## src/rtl/ula_sequenciador.sv

```systemverilog
// rtl/ula_sequenciador.sv - issues one instruction to the registered 4-bit ALU and hands its result downstream
module ula_sequenciador (
  input  logic        i_clk,
  input  logic        i_rst_n,
  input  logic [12:0] i_instr,
  input  logic        i_instr_valid,
  output logic        o_instr_ready,
  output logic [3:0]  o_alu_a,
  output logic [3:0]  o_alu_b,
  output logic [3:0]  o_alu_op,
  output logic        o_alu_sinal,
  input  logic [8:0]  i_alu_out,
  output logic [8:0]  o_res,
  output logic        o_res_err,
  output logic        o_res_valid,
  input  logic        i_res_ready,
  output logic [7:0]  o_n_exec
);

  typedef enum logic [1:0] {
    S_IDLE  = 2'd0,
    S_ISSUE = 2'd1,
    S_WAIT  = 2'd2,
    S_DONE  = 2'd3
  } state_t;

  state_t      r_state;
  state_t      w_next;
  logic        w_accept;
  logic        w_capture;
  logic        w_complete;
  logic [3:0]  r_alu_a;
  logic [3:0]  r_alu_b;
  logic [3:0]  r_alu_op;
  logic        r_alu_sinal;
  logic [8:0]  r_res;
  logic        r_res_err;
  logic [7:0]  r_n_exec;

  always_ff @(posedge i_clk or negedge i_rst_n) begin
    if (!i_rst_n) begin
      r_state <= S_IDLE;
    end else begin
      r_state <= w_next;
    end
  end

  always_comb begin
    w_next     = r_state;
    w_accept   = 1'b0;
    w_capture  = 1'b0;
    w_complete = 1'b0;
    case (r_state)
      S_IDLE: begin
        if (i_instr_valid) begin
          w_accept = 1'b1;
          w_next   = S_ISSUE;
        end
      end
      S_ISSUE: w_next = S_WAIT;
      S_WAIT: begin
        w_capture = 1'b1;
        w_next    = S_DONE;
      end
      S_DONE: begin
        if (i_res_ready) begin
          w_complete = 1'b1;
          w_next     = S_IDLE;
        end
      end
      default: w_next = S_IDLE;
    endcase
  end

  // ALU drive is held from accept until the next accept, so it is only loaded on w_accept
  always_ff @(posedge i_clk or negedge i_rst_n) begin
    if (!i_rst_n) begin
      r_alu_a     <= 4'd0;
      r_alu_b     <= 4'd0;
      r_alu_op    <= 4'd0;
      r_alu_sinal <= 1'b0;
      r_res_err   <= 1'b0;
      r_res       <= 9'd0;
      r_n_exec    <= 8'd0;
    end else begin
      if (w_accept) begin
        r_alu_sinal <= i_instr[12];
        r_alu_op    <= i_instr[11:8];
        r_alu_a     <= i_instr[7:4];
        r_alu_b     <= i_instr[3:0];
        r_res_err   <= (i_instr[11:8] == 4'd0) || i_instr[11];
      end
      if (w_capture) begin
        r_res <= i_alu_out;
      end
      if (w_complete) begin
        r_n_exec <= r_n_exec + 8'd1;
      end
    end
  end

  assign o_instr_ready = (r_state == S_IDLE) && i_rst_n;
  assign o_res_valid   = (r_state == S_DONE);
  assign o_alu_a       = r_alu_a;
  assign o_alu_b       = r_alu_b;
  assign o_alu_op      = r_alu_op;
  assign o_alu_sinal   = r_alu_sinal;
  assign o_res         = r_res;
  assign o_res_err     = r_res_err;
  assign o_n_exec      = r_n_exec;

endmodule

```

## config.mk

```make
export PLATFORM = asap7
export DESIGN_NAME = ula_sequenciador
export DESIGN_NICKNAME = d
export VERILOG_FILES = /design/src/rtl/ula_sequenciador.sv
export SDC_FILE = /design/constraint.sdc
export NUM_CORES = 1
export LEC_CHECK = 0
export ABC_AREA = 1
export BUFFER_PORTS_ARGS = -buffer_cell BUFx2_ASAP7_75t_R
export CORE_MARGIN = 1
export CORE_UTILIZATION = 50
export CORNER = BC
export CTS_BUF_LIST = BUFx16f_ASAP7_75t_R
export CTS_CLUSTER_SIZE = 8
export DETAILED_ROUTE_END_ITERATION = 10
export GPL_ROUTABILITY_DRIVEN = 0
export GPL_TIMING_DRIVEN = 0
export PLACE_DENSITY = 0.79
export SYNTH_ARGS = -nofsm -noshare
export SYNTH_HDL_FRONTEND = slang
export SYNTH_SLANG_ARGS = --single-unit
```

## constraint.sdc

```tcl
# times in ps, capacitances in fF
create_clock -name i_clk -period 200 [get_ports i_clk]
set_clock_uncertainty 5 [all_clocks]
set_input_delay 40 -clock i_clk [delete_from_list [all_inputs] [get_ports i_clk]]
set_output_delay 40 -clock i_clk [all_outputs]
set_load 2 [all_outputs]
```

**After elaboration in Yosys (flattened, before gate mapping)**

Cells that the tools add are included.

- Register bits: 33
- Latch bits: 0
- Bits in writable memories: 0
- ROM bits: 0
- Input bits: 26
- Output and inout bits: 33
- Logic and storage cells: 27
- Memories: 0

- Add/sub/neg operators: 1
- Multiply operators: 0
- Divide/modulo/power cells: 0
- Order comparisons: 0
- Equal/unequal tests: 5
- Shift operators: 0
- Mux-type cells: 8
- Bitwise logic cells: 0
- Reductions and logical operators: 5

Operators by type and width:

| kind | count |
|---|---|
| 8-bit by 1-bit adder with 8-bit output, second input constant | 1 |
| 2-bit case mux with 4 select lines | 1 |
| 1-bit 2-to-1 mux | 5 |
| 2-bit equality test, second input constant | 2 |
| 4-bit logical NOT | 1 |
| 2-bit 2-to-1 mux | 2 |
| 2-bit by 1-bit equality test with 1-bit output, second input constant | 1 |
| 2-bit logical NOT | 1 |
| 2-bit by 1-bit inequality test with 1-bit output, second input constant | 1 |
| 2-bit inequality test, second input constant | 1 |
| 2-bit AND reduction | 1 |
| 1-bit logical AND | 1 |
| 1-bit logical OR | 1 |

**Depth between registers and ports, before layout**

Gate-level depths: netlist (run 1).

- Word-level depth: 3
- Mapped depth: 6

**Worst setup path after synthesis (run 1)**

OpenSTA, ideal clock, no wires.

- Path type: reg-to-reg
- From: reg r_n_exec[0] (netlist: o_n_exec[0])
- To: reg r_n_exec[4] (netlist: o_n_exec[4])
- Setup time: 14.7 ps
- Arrival time: 131.9 ps
- Data required time: 180.3 ps
- Slack: 48.4 ps
- Cell stages (with the launch flop): 5
- Cell sequence: DFFASRHQNx1 -> NOR2x1 -> NAND2x1 -> NOR2x2 -> XOR2x2

- Longest elaborated chain between the ends: 1

RTL lines:

| item | line | text |
|---|---|---|
| start: declaration | 38 | `logic [7:0] r_n_exec;` |
| start signal: assignment | 97 | `r_n_exec <= r_n_exec + 8'd1;` |
| 8-bit by 1-bit adder with 8-bit output | 97 |  |

No other way between the ends.
A chain may end at the register's enable or synchronous reset.

**Final worst setup path (run 1)**

- From: reg r_state[0]
- To: out o_instr_ready

- Longest elaborated chain between the ends: 2

RTL lines:

| item | line | text |
|---|---|---|
| start: declaration | 27 | `state_t r_state;` |
| start signal: assignment | 44 | `r_state <= w_next;` |
| 2-bit logical NOT | 102 | `assign o_instr_ready = (r_state == S_IDLE) && i_rst_n;` |
| 1-bit logical AND | 102 |  |
| end: declaration | 7 | `output logic o_instr_ready,` |

No other way between the ends.

==> impl_results.md, run 1 <==
- Status: finished, final reports clean
- Critical path required time: 155 ps
- Antenna Nets Post-Route: 0
- Worst Max-Slew Pin Slew: 112 ps
- GRT Util Overall: 7.24%
- Number of synthesized register bits: 33
- H-tree depth: 2
- Net Sw Power: roughly 550 uW
- Fin Hold WS: 18.6 ps
- Synth unique cells: 22
- Ant. Diodes: 0
- Via count: 1,611
- Die Area: 77.4 sq um
- Share of layout cells above drive strength 1: 35.0%
- Drt total wl: 419 um
- Total chip power: around 1.6 mW
- Worst hold path class: input pin to flip-flop
- Vias per cell: 5.33
- Logic pwr share: 44.6%
- Final Cycle Share: between 90 and 100%
- Max FO, Critical Path: 10
- Kind of start point of the critical path: flip-flop
- Die height: 8.80 um
- Clock share of power: 22.0%
- Core area: 43.7 sq um
- Remaining global-route overflow: 0
- Setup-failing EPs final: 0
- Unrepaired setup endpoints after global routing: no
- Final hold violation count: 0
- Reg clk slew, reported paths: 8 ps
- Most used cell, CP: BUFx2
- Initial Util: 52.9%
- Number of port buffers: 58
- First-pass DRT Iterations: 2
- Fin. max-slew vios: 0
- Sw Ratio: 35.6%
- Critical path class: flip-flop to output pin
- Chip Width: approximately 9 um
- Vias in the first global route: 1,617
- Skew-Pair Late Insertion Delay: approximately 31 ps
- Num ports: 59
- First-pass GRT wire length: around 710 um
- Sequential share of the synthesized area: 54.1%
- Drt wl/cell: 1.39 um
- Fin Setup TNS: 0 ps
- DRC Markers: 0
- Final nets: 279
- P_leak: 15.0 nW
- TritonCTS clock tree: built
- Worst path cell trace: BUFx6f > BUFx2 > AND3x1 > BUFx2
- Average footprint of a synthesized cell: 0.148 sq um
- Detailed placement HPWL: 321 um
- Most frequent cells in the layout: 60 x BUFx2, 35 x INVx1, 33 x DFFASRHQNx1, 33 x TIEHIx1, 19 x NOR2x1
- Clock buffer count from CTS: 5
- Critical path arrival: roughly 150 ps
- P per Cell Area: 48,600 mW/mm^2
- Syn Inst Count: 156
- Maximum VDD drop: 12.8 mV
- Hold_buf cts: 0
- Slew HR: around 65%
- Standard-cell row count: 24
- Commonest non-fill, non-tap cell in the layout: BUFx2
- Largest net degree at the start of global routing: 35
- Area Overhead vs Synth: 38.1%
- CTS Buffer Depth: 2
- Cell Int Power: roughly 1000 uW
- Post-CTS Resized: 0
- Root Buffer: BUFx16f
- TritonCTS Sinks: 33
- Netlist Area Pre-Place: 23.1 sq um
- Register share of total power: about a third
- Post-CTS setup buffer count: 0
- DR iter-0 viols: 28
- Worst path slowest cell: DFFASRHQNx1
- MaxCap Viol Count: 0
- Max incr delay on CP: slightly above 40 ps
- Fmax: 5080 MHz
- Final Critical Period: 197 ps
- Yosys Warn Count: 1
- Critical path endpoint category: output pin
[power by group through the flow]
stage,Combinational (mW),Clock (mW),Sequential (mW)
5_1_grt,0.724,0.354,0.525
3_5_place_dp,0.694,0,0.522
2_1_floorplan,0.506,0,0.514
3_3_place_gp,0.687,0,0.521
4_1_cts,0.696,0.344,0.519
6_report,0.692,0.342,0.519
[kinds of logic (layout without fill, tap and decap cells)]
logic type,Yosys count,after routing,synth area share [%]
AND/OR/NAND/NOR,46,46,19.7
XOR/XNOR,2,2,1.39
AO/OA/AOI/OAI,32,32,13.9
other,1,33,0.189
flip-flops,33,33,54.1
buffers and inverters,42,108,10.7
[flip-flops by register name (all words and copies together) (netlist names)]
name / count
o_n_exec: 8
o_alu_b: 4
o_alu_op: 4
o_res: 9
o_alu_a: 4
o_res_err: 1
r_state: 2
o_alu_sinal: 1
[synth_stat cells]
cell / instances / area [sq um]
NAND3x1: 1 / 0.160
AOI22x1: 2 / 0.292
NOR2x1: 19 / 1.66
NOR2x2: 2 / 0.292
BUFx12f: 1 / 0.262
INVx1: 35 / 1.53
OA21x2: 1 / 0.102
AND3x1: 11 / 0.962
NOR3x1: 4 / 0.642
BUFx3: 1 / 0.0875
XOR2x2: 2 / 0.321
NAND2x1: 5 / 0.437
TIEHIx1: 1 / 0.0437
DFFASRHQNx1: 33 / 12.5
AOI21x1: 6 / 0.700
BUFx6f: 3 / 0.437
NAND2x2: 1 / 0.146
AND2x2: 2 / 0.175
AO21x2: 8 / 0.816
BUFx2: 2 / 0.146
AO21x1: 15 / 1.31
OR3x1: 1 / 0.0875
[layer usage]
metal / global-route usage [%] / wire, um
M6: 0 / 0
M2: 15.1 / 154
M4: 3.75 / 46
M3: 13.6 / 190
M5: 3.37 / 28
M7: 0 / 0
[through the flow]
step                utilization (%)  setup WS, ps  std cells  instance area [sq um]
detailed placement             68.9          19.8        294                   30.2
CTS                            73.0          3.60        302                   31.9
floorplan                         -          48.4        188                   24.5
global route                   73.0         0.322        302                   31.9
global placement               68.9          20.5        294                   30.2
finish                         73.0          2.96        302                   31.9
[worst paths after layout]
kind / start / endpoint / slack, ps / cells past startpoint
max: r_state[0] / o_instr_ready / 3 / 4
min: i_instr[0] / o_alu_b[0] / 19 / 2
max reg2reg: o_n_exec[0] / o_n_exec[4] / 38 / 4
min reg2reg: o_res_err / o_res_err / 35 / 1
max in group asynchronous: i_rst_n / o_alu_b[2] / 144 / 1
min in group asynchronous: i_rst_n / o_res[5] / 20 / 1
[critical path: cells and delay by family, from the launching register on]
kind / cells / cell delay (ps)
buffers and inverters: 3 / 57
flip-flops: 1 / 41
AND/OR/NAND/NOR: 1 / 21
[cell type report]
type / count / area, sq um
fill: 238 / 11.8
buffer: 7 / 0.933
clock buffer: 5 / 1.60
sequential: 33 / 12.5
clock inverter: 3 / 0.175
tap: 48 / 1.40
multi-input combinational: 80 / 8.11
tie: 33 / 1.44
inverter: 35 / 1.53
timing repair buffer: 58 / 4.23
No activity file was read; power rests on OpenSTA's default activity.
==> inputs of run 2 (changes only) <==
ABC_AREA = default   (was 1)
PLACE_DENSITY = 0.8   (was 0.79)
==> run 2 against run 1 <==
  * Clock power is 2% lower
  * Total power fell by 8.0%
  * Cell count is 4.6% lower
==> impl_results.md, run 2 <==
- # fillers: 230 (-3.4%)
- Post-CTS Resized: 0 (unchanged)
- Most used cell, CP: OR5x1
- Worst Setup SP: r_state[0]
- Final nets: 268 (-3.9%)
- Yosys Warn Count: 1 (unchanged)
- FFs w/ async S/R, synth: 100% (unchanged)
- Skew-Pair Late Insertion Delay: 30 ps (about the same)
- Critical path class: flip-flop to flip-flop
- P per Cell Area: 47,600 mW/mm^2 (-2.1%)
- Critical path required time: 211 ps (+56 ps)
- Maximum VDD drop: 15.0 mV (+17%)
- Die Area: 72.5 sq um (-6.4%)
- FF-to-FF path depth: 4 (unchanged)
- Number of port buffers: 58 (unchanged)
- GRT Util Overall: 7.34% (+0.097 points)
- Fin Setup TNS: 0 ps (unchanged)
- Drt total wl: 388 um (-7.4%)
- Post-CTS setup buffer count: 0 (unchanged)
- TritonCTS Sinks: 33 (unchanged)
- Max incr delay on CP: 52 ps (+11 ps)
- Worst Max-Slew Pin Slew: 114 ps (+2.04 ps)
- Chip Width: 8.51 um (-3.3%)
- Remaining global-route overflow: 0 (unchanged)
- Number of synthesized register bits: 33 (unchanged)
- Vias per cell: 5.29 (-0.80%)
- M4 wire len: 50 um (+8.7%)
- Critical path endpoint category: flip-flop
- DR iter-0 viols: 16 (-43%)
- Synth unique cells: 18 (-18%)
- Dpl cells: 280 (-4.8%)
- Average footprint of a synthesized cell: 0.147 sq um (-0.61%)
- Fmax: 5150 MHz (+1.4%)
- Most frequent cells in the layout: 61 x BUFx2, 37 x INVx1, 33 x DFFASRHQNx1, 33 x TIEHIx1, 23 x AO21x1
- Detailed placement HPWL: 302 um (-6.1%)
- Sequential cell area: 12.5 sq um (unchanged)
- Syn Inst Count: 144 (-7.7%)
- Kind of start point of the critical path: flip-flop
- Largest net degree at the start of global routing: 35 (unchanged)
- Final hold violation count: 0 (unchanged)
- Area of the multi-input gates: 6.82 sq um (-16%)
- Via count: 1,524 (-5.4%)
- Final Critical Period: 194 ps (-2.71 ps)
- TritonCTS clock tree: built
- Critical path arrival: 205 ps (+53 ps)
- Num ports: 59 (unchanged)
- Crit path capture: o_n_exec[7]
- Netlist Area Pre-Place: 21.2 sq um (-8.3%)
- H-tree depth: 2 (unchanged)
- Standard-cell row count: 23 (-4.2%)
- Wire length on M3: 172 um (-9.5%)
- Reg clk slew, reported paths: 7 ps (about the same)
- Sequential share of the synthesized area: 59.0% (+4.9 points)
- Commonest non-fill, non-tap cell in the layout: BUFx2
- Worst path cell trace: OR2x2 > OR5x1 > OR5x1 > XNOR2x1
- Antenna Nets Post-Route: 0 (unchanged)
- Unrepaired setup endpoints after global routing: no
- MaxCap Viol Count: 0 (unchanged)
- Worst R2R End: o_n_exec[7]
- Ant. Diodes: 0 (unchanged)
- Main synth FF type: DFFASRHQNx1
- Drt wl/cell: 1.35 um (-2.9%)
- Initial Util: 52.7% (-0.15 points)
- Vias in the first global route: 1,562 (-3.4%)
- Top cell type's share of synthesized area: 59.0% (+4.9 points)
- CTS Buffer Depth: 2 (unchanged)
- Status: finished, final reports clean
- Hold_buf cts: 0 (unchanged)
- Setup-failing EPs final: 0 (unchanged)
- Slew HR: 64.4% (-0.64 points)
- Share of layout cells above drive strength 1: 38.4% (+3.4 points)
- Clock buffer count from CTS: 5 (unchanged)
- Largest register FFs: 9 (unchanged)
- DRC Markers: 0 (unchanged)
- R2R setup slack: 6 ps (-33 ps)
- Fin Hold WS: 17.4 ps (-1.15 ps)
- P_leak: 14.0 nW (-7.0%)
- Top-count cell post-synth: INVx1
- Commonest cells post-synth: 37 x INVx1, 33 x DFFASRHQNx1, 23 x AO21x1
- Area leader, netlist: DFFASRHQNx1
- First-pass GRT wire length: 649 um (-8.2%)
- Area Overhead vs Synth: 41.4%
- Fin. max-slew vios: 0 (unchanged)
- Count of non-filler cells in the finished layout: 288 (-4.6%)
- Core area: 40.2 sq um (-8.0%)
- Synth top area cells: DFFASRHQNx1 59%, AO21x1 9.5%, INVx1 7.6%
- Max FO, Critical Path: 6 (-4)
- Worst reg2reg startpoint: r_state[0]
- Die height: 8.51 um (-3.3%)
- Worst path slowest cell: DFFASRHQNx1
- Final Cycle Share: 97.2% (-1.4 points)
- Root Buffer: BUFx16f
- Worst hold path class: input pin to flip-flop
- Post-layout util: 74.6% (+1.6 points)
- First-pass DRT Iterations: 2 (unchanged)
- Wire length on M2: 133 um (-14%)
run 2: changes by cell type in the layout (fill, tap and decap cells not counted), moves of 5 or more:
cell / previous run / this run
AND2x2: 2 / 15
AND3x1: 11 / 3
AO21x1: 15 / 23
AO21x2: 8 / 0
AOI21x1: 6 / 1
NOR2x1: 19 / 9
XNOR2x2: 0 / 5
run 2: kinds of logic after synthesis:
family	Yosys count	share of synthesized area, %
xor+xnor	7	5.43
other cells	1	0.206
flops	33	59.0
buf+inv	40	8.66
compound gates	27	11.5
simple gates	36	15.2
run 2: through the flow:
stage / setup slack (ps) / cell area [sq um] / power (mW)
floorplan: 13.4 / 22.6 / 0.902
global placement: 6.10 / 28.2 / 1.08
detailed placement: 5.99 / 28.2 / 1.09
CTS: 4.38 / 29.9 / 1.43
global route: 1.26 / 30.0 / 1.48
finish: 5.68 / 30.0 / 1.43
run 2: critical path: cells and delay by family (launching register included):
family	cells	cell delay (ps)
and+or+nand+nor	3	111
xor gates and xnor gates	1	10
DFF	1	52
run 2: power breakdown:
part / internal (mW) / switching [mW]
combinational: 0.295 / 0.286
sequential: 0.430 / 0.0798
clock: 0.231 / 0.105
total: 0.957 / 0.471
run 2: routing by layer:
layer	track usage, %	vias to the layer above	share of wire (%)
M1	-	591	-
M2	14.8	798	34
M3	13.8	100	44
M4	3.69	35	13
M5	4.19	0	8.5
M6	0	0	0
M7	0	-	0
run 2: layout make-up:
class                      count  area share, %
clock buffer                   5           5.35
timing repair buffer          59           14.4
buffer                         3          0.729
inverter                      37           5.39
tie                           33           4.81
tap                           46           4.47
clock inverter                 2          0.437
multi-input combinational     70           22.7
sequential                    33           41.7
run 2: worst min-delay path by stage:
| stage | startpoint | end | slack, ps | cells past startpoint |
|---|---|---|---|---|
| after floorplan | i_rst_n | o_alu_a[0] | 18 | 0 |
| after global placement | o_res_err | o_res_err | 34 | 1 |
| after detailed placement | o_res_err | o_res_err | 35 | 1 |
| after CTS | i_alu_out[5] | o_res[5] | 17 | 2 |
| after global routing | i_alu_out[5] | o_res[5] | 17 | 2 |
| final | i_alu_out[5] | o_res[5] | 17 | 2 |
==> inputs of run 3 (changes only) <==
CORE_UTILIZATION = 35   (was 50)
PLACE_DENSITY = default   (was 0.8)
REMOVE_ABC_BUFFERS = 1   (was default)
==> run 3 against run 2 <==
  * Clock power up 1%
  * First-iteration DRC count down 94%
  * Fmax down 0.81%
  * Non-clock buffer count down 4
  * Sequential share of layout area down 0.061 points
  * Die area up 32%
  * Sequential power about the same
  * Critical path type unchanged
  * Highest routed layer unchanged
==> impl_results.md, run 3 (synthesized netlist as in run 2, its figures left out) <==
- Status: finished, final reports clean
- Wire length on M2: 157 um (+18%)
- Final WS setup: 4.09 ps (-1.58 ps)
- Antenna Nets Post-Route: 0 (unchanged)
- Logic pwr share: 40.0% (-0.7 points)
- Final Cycle Share: 98.0% (+0.79 points)
- Die height: 9.79 um (+15%)
- Vias in the first global route: 1,498 (-4.1%)
- Placed cell area: 28.3 sq um (+0.26%)
- Drt wl/cell: 1.31 um (-2.6%)
- Critical path class: flip-flop to flip-flop
- Most frequent cells in the layout: 58 x BUFx2, 36 x INVx1, 33 x DFFASRHQNx1, 33 x TIEHIx1, 23 x AO21x1
- Net Sw Power: 466 uW (-1.1%)
- Standard-cell row count: 28 (+22%)
- Maximum VDD drop: 8.30 mV (-45%)
- Fmax: 5100 MHz (-0.81%)
- M2 Use GR: 11.1% (-3.8 points)
- Sw Ratio: 32.9% (-0.038 points)
- Register share of total power: 36.0% (+0.3 points)
- Post-CTS setup buffer count: 0 (unchanged)
- Final Critical Period: 196 ps (+1.58 ps)
- Final hold violation count: 0 (unchanged)
- Area Overhead vs Synth: 41.6%
- Largest register FFs: 9 (unchanged)
- Kind of start point of the critical path: flip-flop
- TritonCTS Sinks: 33 (unchanged)
- Vias per cell: 5.00 (-5.5%)
- Hold_sp: i_alu_out[7]
- Drt total wl: 387 um (-0.26%)
- Dpl cells: 287 (+2.5%)
- Worst Max-Slew Pin Slew: 107 ps (-7.28 ps)
- First-pass GRT wire length: 650 um (+0.15%)
- DR iter-0 viols: 1 (-15)
- Reg clk slew, reported paths: 8 ps (about the same)
- Fin Setup TNS: 0 ps (unchanged)
- M4 wire len: 34 um (-32%)
- Post-Layout Inst Area: 30.0 sq um (+0.15%)
- Fin. max-slew vios: 0 (unchanged)
- Remaining global-route overflow: 0 (unchanged)
- Worst Setup SP: r_state[0]
- GRT Util Overall: 5.29% (-2.0 points)
- Critical path arrival: 207 ps (+3 ps)
- Wire length on M3: 168 um (-2.3%)
- M4 Track Usage GR: 2.64% (-1.1 points)
- Ant. Diodes: 0 (unchanged)
- Skew-Pair Late Insertion Delay: 30 ps (about the same)
- M3 Usage GRT: 9.53% (-4.3 points)
- Initial Util: 36.3% (-16 points)
- Num ports: 59 (unchanged)
- Core area: 58.4 sq um (+45%)
- Max FO, Critical Path: 7 (+1)
- Critical path required time: 212 ps (about the same)
- Gr busiest metal: M2
- Largest net degree at the start of global routing: 35 (unchanged)
- Root Buffer: BUFx16f
- P per Cell Area: 47,000 mW/mm^2 (-1.1%)
- Die Area: 95.7 sq um (+32%)
- Worst hold path class: input pin to flip-flop
- Final nets: 264 (-1.5%)
- Count of non-filler cells in the finished layout: 295 (+2.4%)
- Critical path endpoint category: flip-flop
- Chip Width: 9.79 um (+15%)
- Commonest non-fill, non-tap cell in the layout: BUFx2
- Share of layout cells above drive strength 1: 38.1% (-0.35 points)
- DRC Markers: 0 (unchanged)
- Slew HR: 66.7% (+2.3 points)
- Cell Int Power: 948 uW (-0.92%)
- MaxCap Viol Count: 0 (unchanged)
- P_leak: 13.8 nW (-1.5%)
- Number of port buffers: 58 (unchanged)
- Worst reg2reg startpoint: r_state[0]
- Detailed placement HPWL: 294 um (-2.6%)
- Via count: 1,475 (-3.2%)
- Setup Slack @ Placement: 4.47 ps (-1.52 ps)
- TritonCTS clock tree: built
- Clock buffer count from CTS: 5 (unchanged)
- Clock share of power: 24.0% (+0.5 points)
- Setup-failing EPs final: 0 (unchanged)
- CTS Buffer Depth: 2 (unchanged)
- First-pass DRT Iterations: 2 (unchanged)
- Unrepaired setup endpoints after global routing: no
- Hold_buf cts: 0 (unchanged)
- H-tree depth: 2 (unchanged)
==> run 3: per-stage QoR <==
stage / hold slack (ps) / util, % / total power [mW]
2_1_floorplan: 18.1 / - / 0.896
3_3_place_gp: 35.4 / 48.4 / 1.08
3_5_place_dp: 35.5 / 48.4 / 1.08
4_1_cts: 17.8 / 51.4 / 1.43
5_1_grt: 17.1 / 51.5 / 1.47
6_report: 17.9 / 51.5 / 1.41
==> run 3: per-layer routing <==
layer	vias to the layer above	part of all wire (%)
M1	583	-
M2	784	41
M3	77	43
M4	31	8.8
M5	0	6.7
M6	0	0
M7	-	0
==> run 3: final timing paths <==
check | endpoint | slack (ps) | cells past startpoint
setup / recovery | o_n_exec[7] | 4 | 4
hold / removal | o_res[7] | 18 | 2
setup reg to reg | o_n_exec[7] | 4 | 4
hold reg to reg | o_res_err | 35 | 1
max in group asynchronous | o_res[7] | 146 | 1
min in group asynchronous | o_n_exec[1] | 23 | 1
==> run 3: layout make-up <==
type,instances,area [sq um]
fill,329,28.3
sequential,33,12.5
multi-input combinational,70,6.82
timing repair buffer,58,4.23
inverter,37,1.63
tap,56,1.63
clock buffer,5,1.60
tie,33,1.44
clock inverter,3,0.175
==> run 3: repair_timing <==
item | 4_1_cts | 5_1_grt
gates resized for setup | 0 | 1
setup endpoints to repair | 0 | 14
hold endpoints to repair | 0 | 0
==> run 3: power groups by stage <==
| stage | Combinational (mW) | Clock (mW) | Sequential [mW] |
|---|---|---|---|
| 2_1_floorplan | 0.392 | 0 | 0.504 |
| 3_3_place_gp | 0.568 | 0 | 0.511 |
| 3_5_place_dp | 0.571 | 0 | 0.513 |
| 4_1_cts | 0.573 | 0.344 | 0.510 |
| 5_1_grt | 0.598 | 0.352 | 0.517 |
| 6_report | 0.565 | 0.340 | 0.509 |
==> run 3: critical path: stages (launching register included) <==
cell	delay (ps)
DFFASRHQNx1	54
OR2x2	26
OR5x1	45
OR5x1	40
XNOR2x1	10
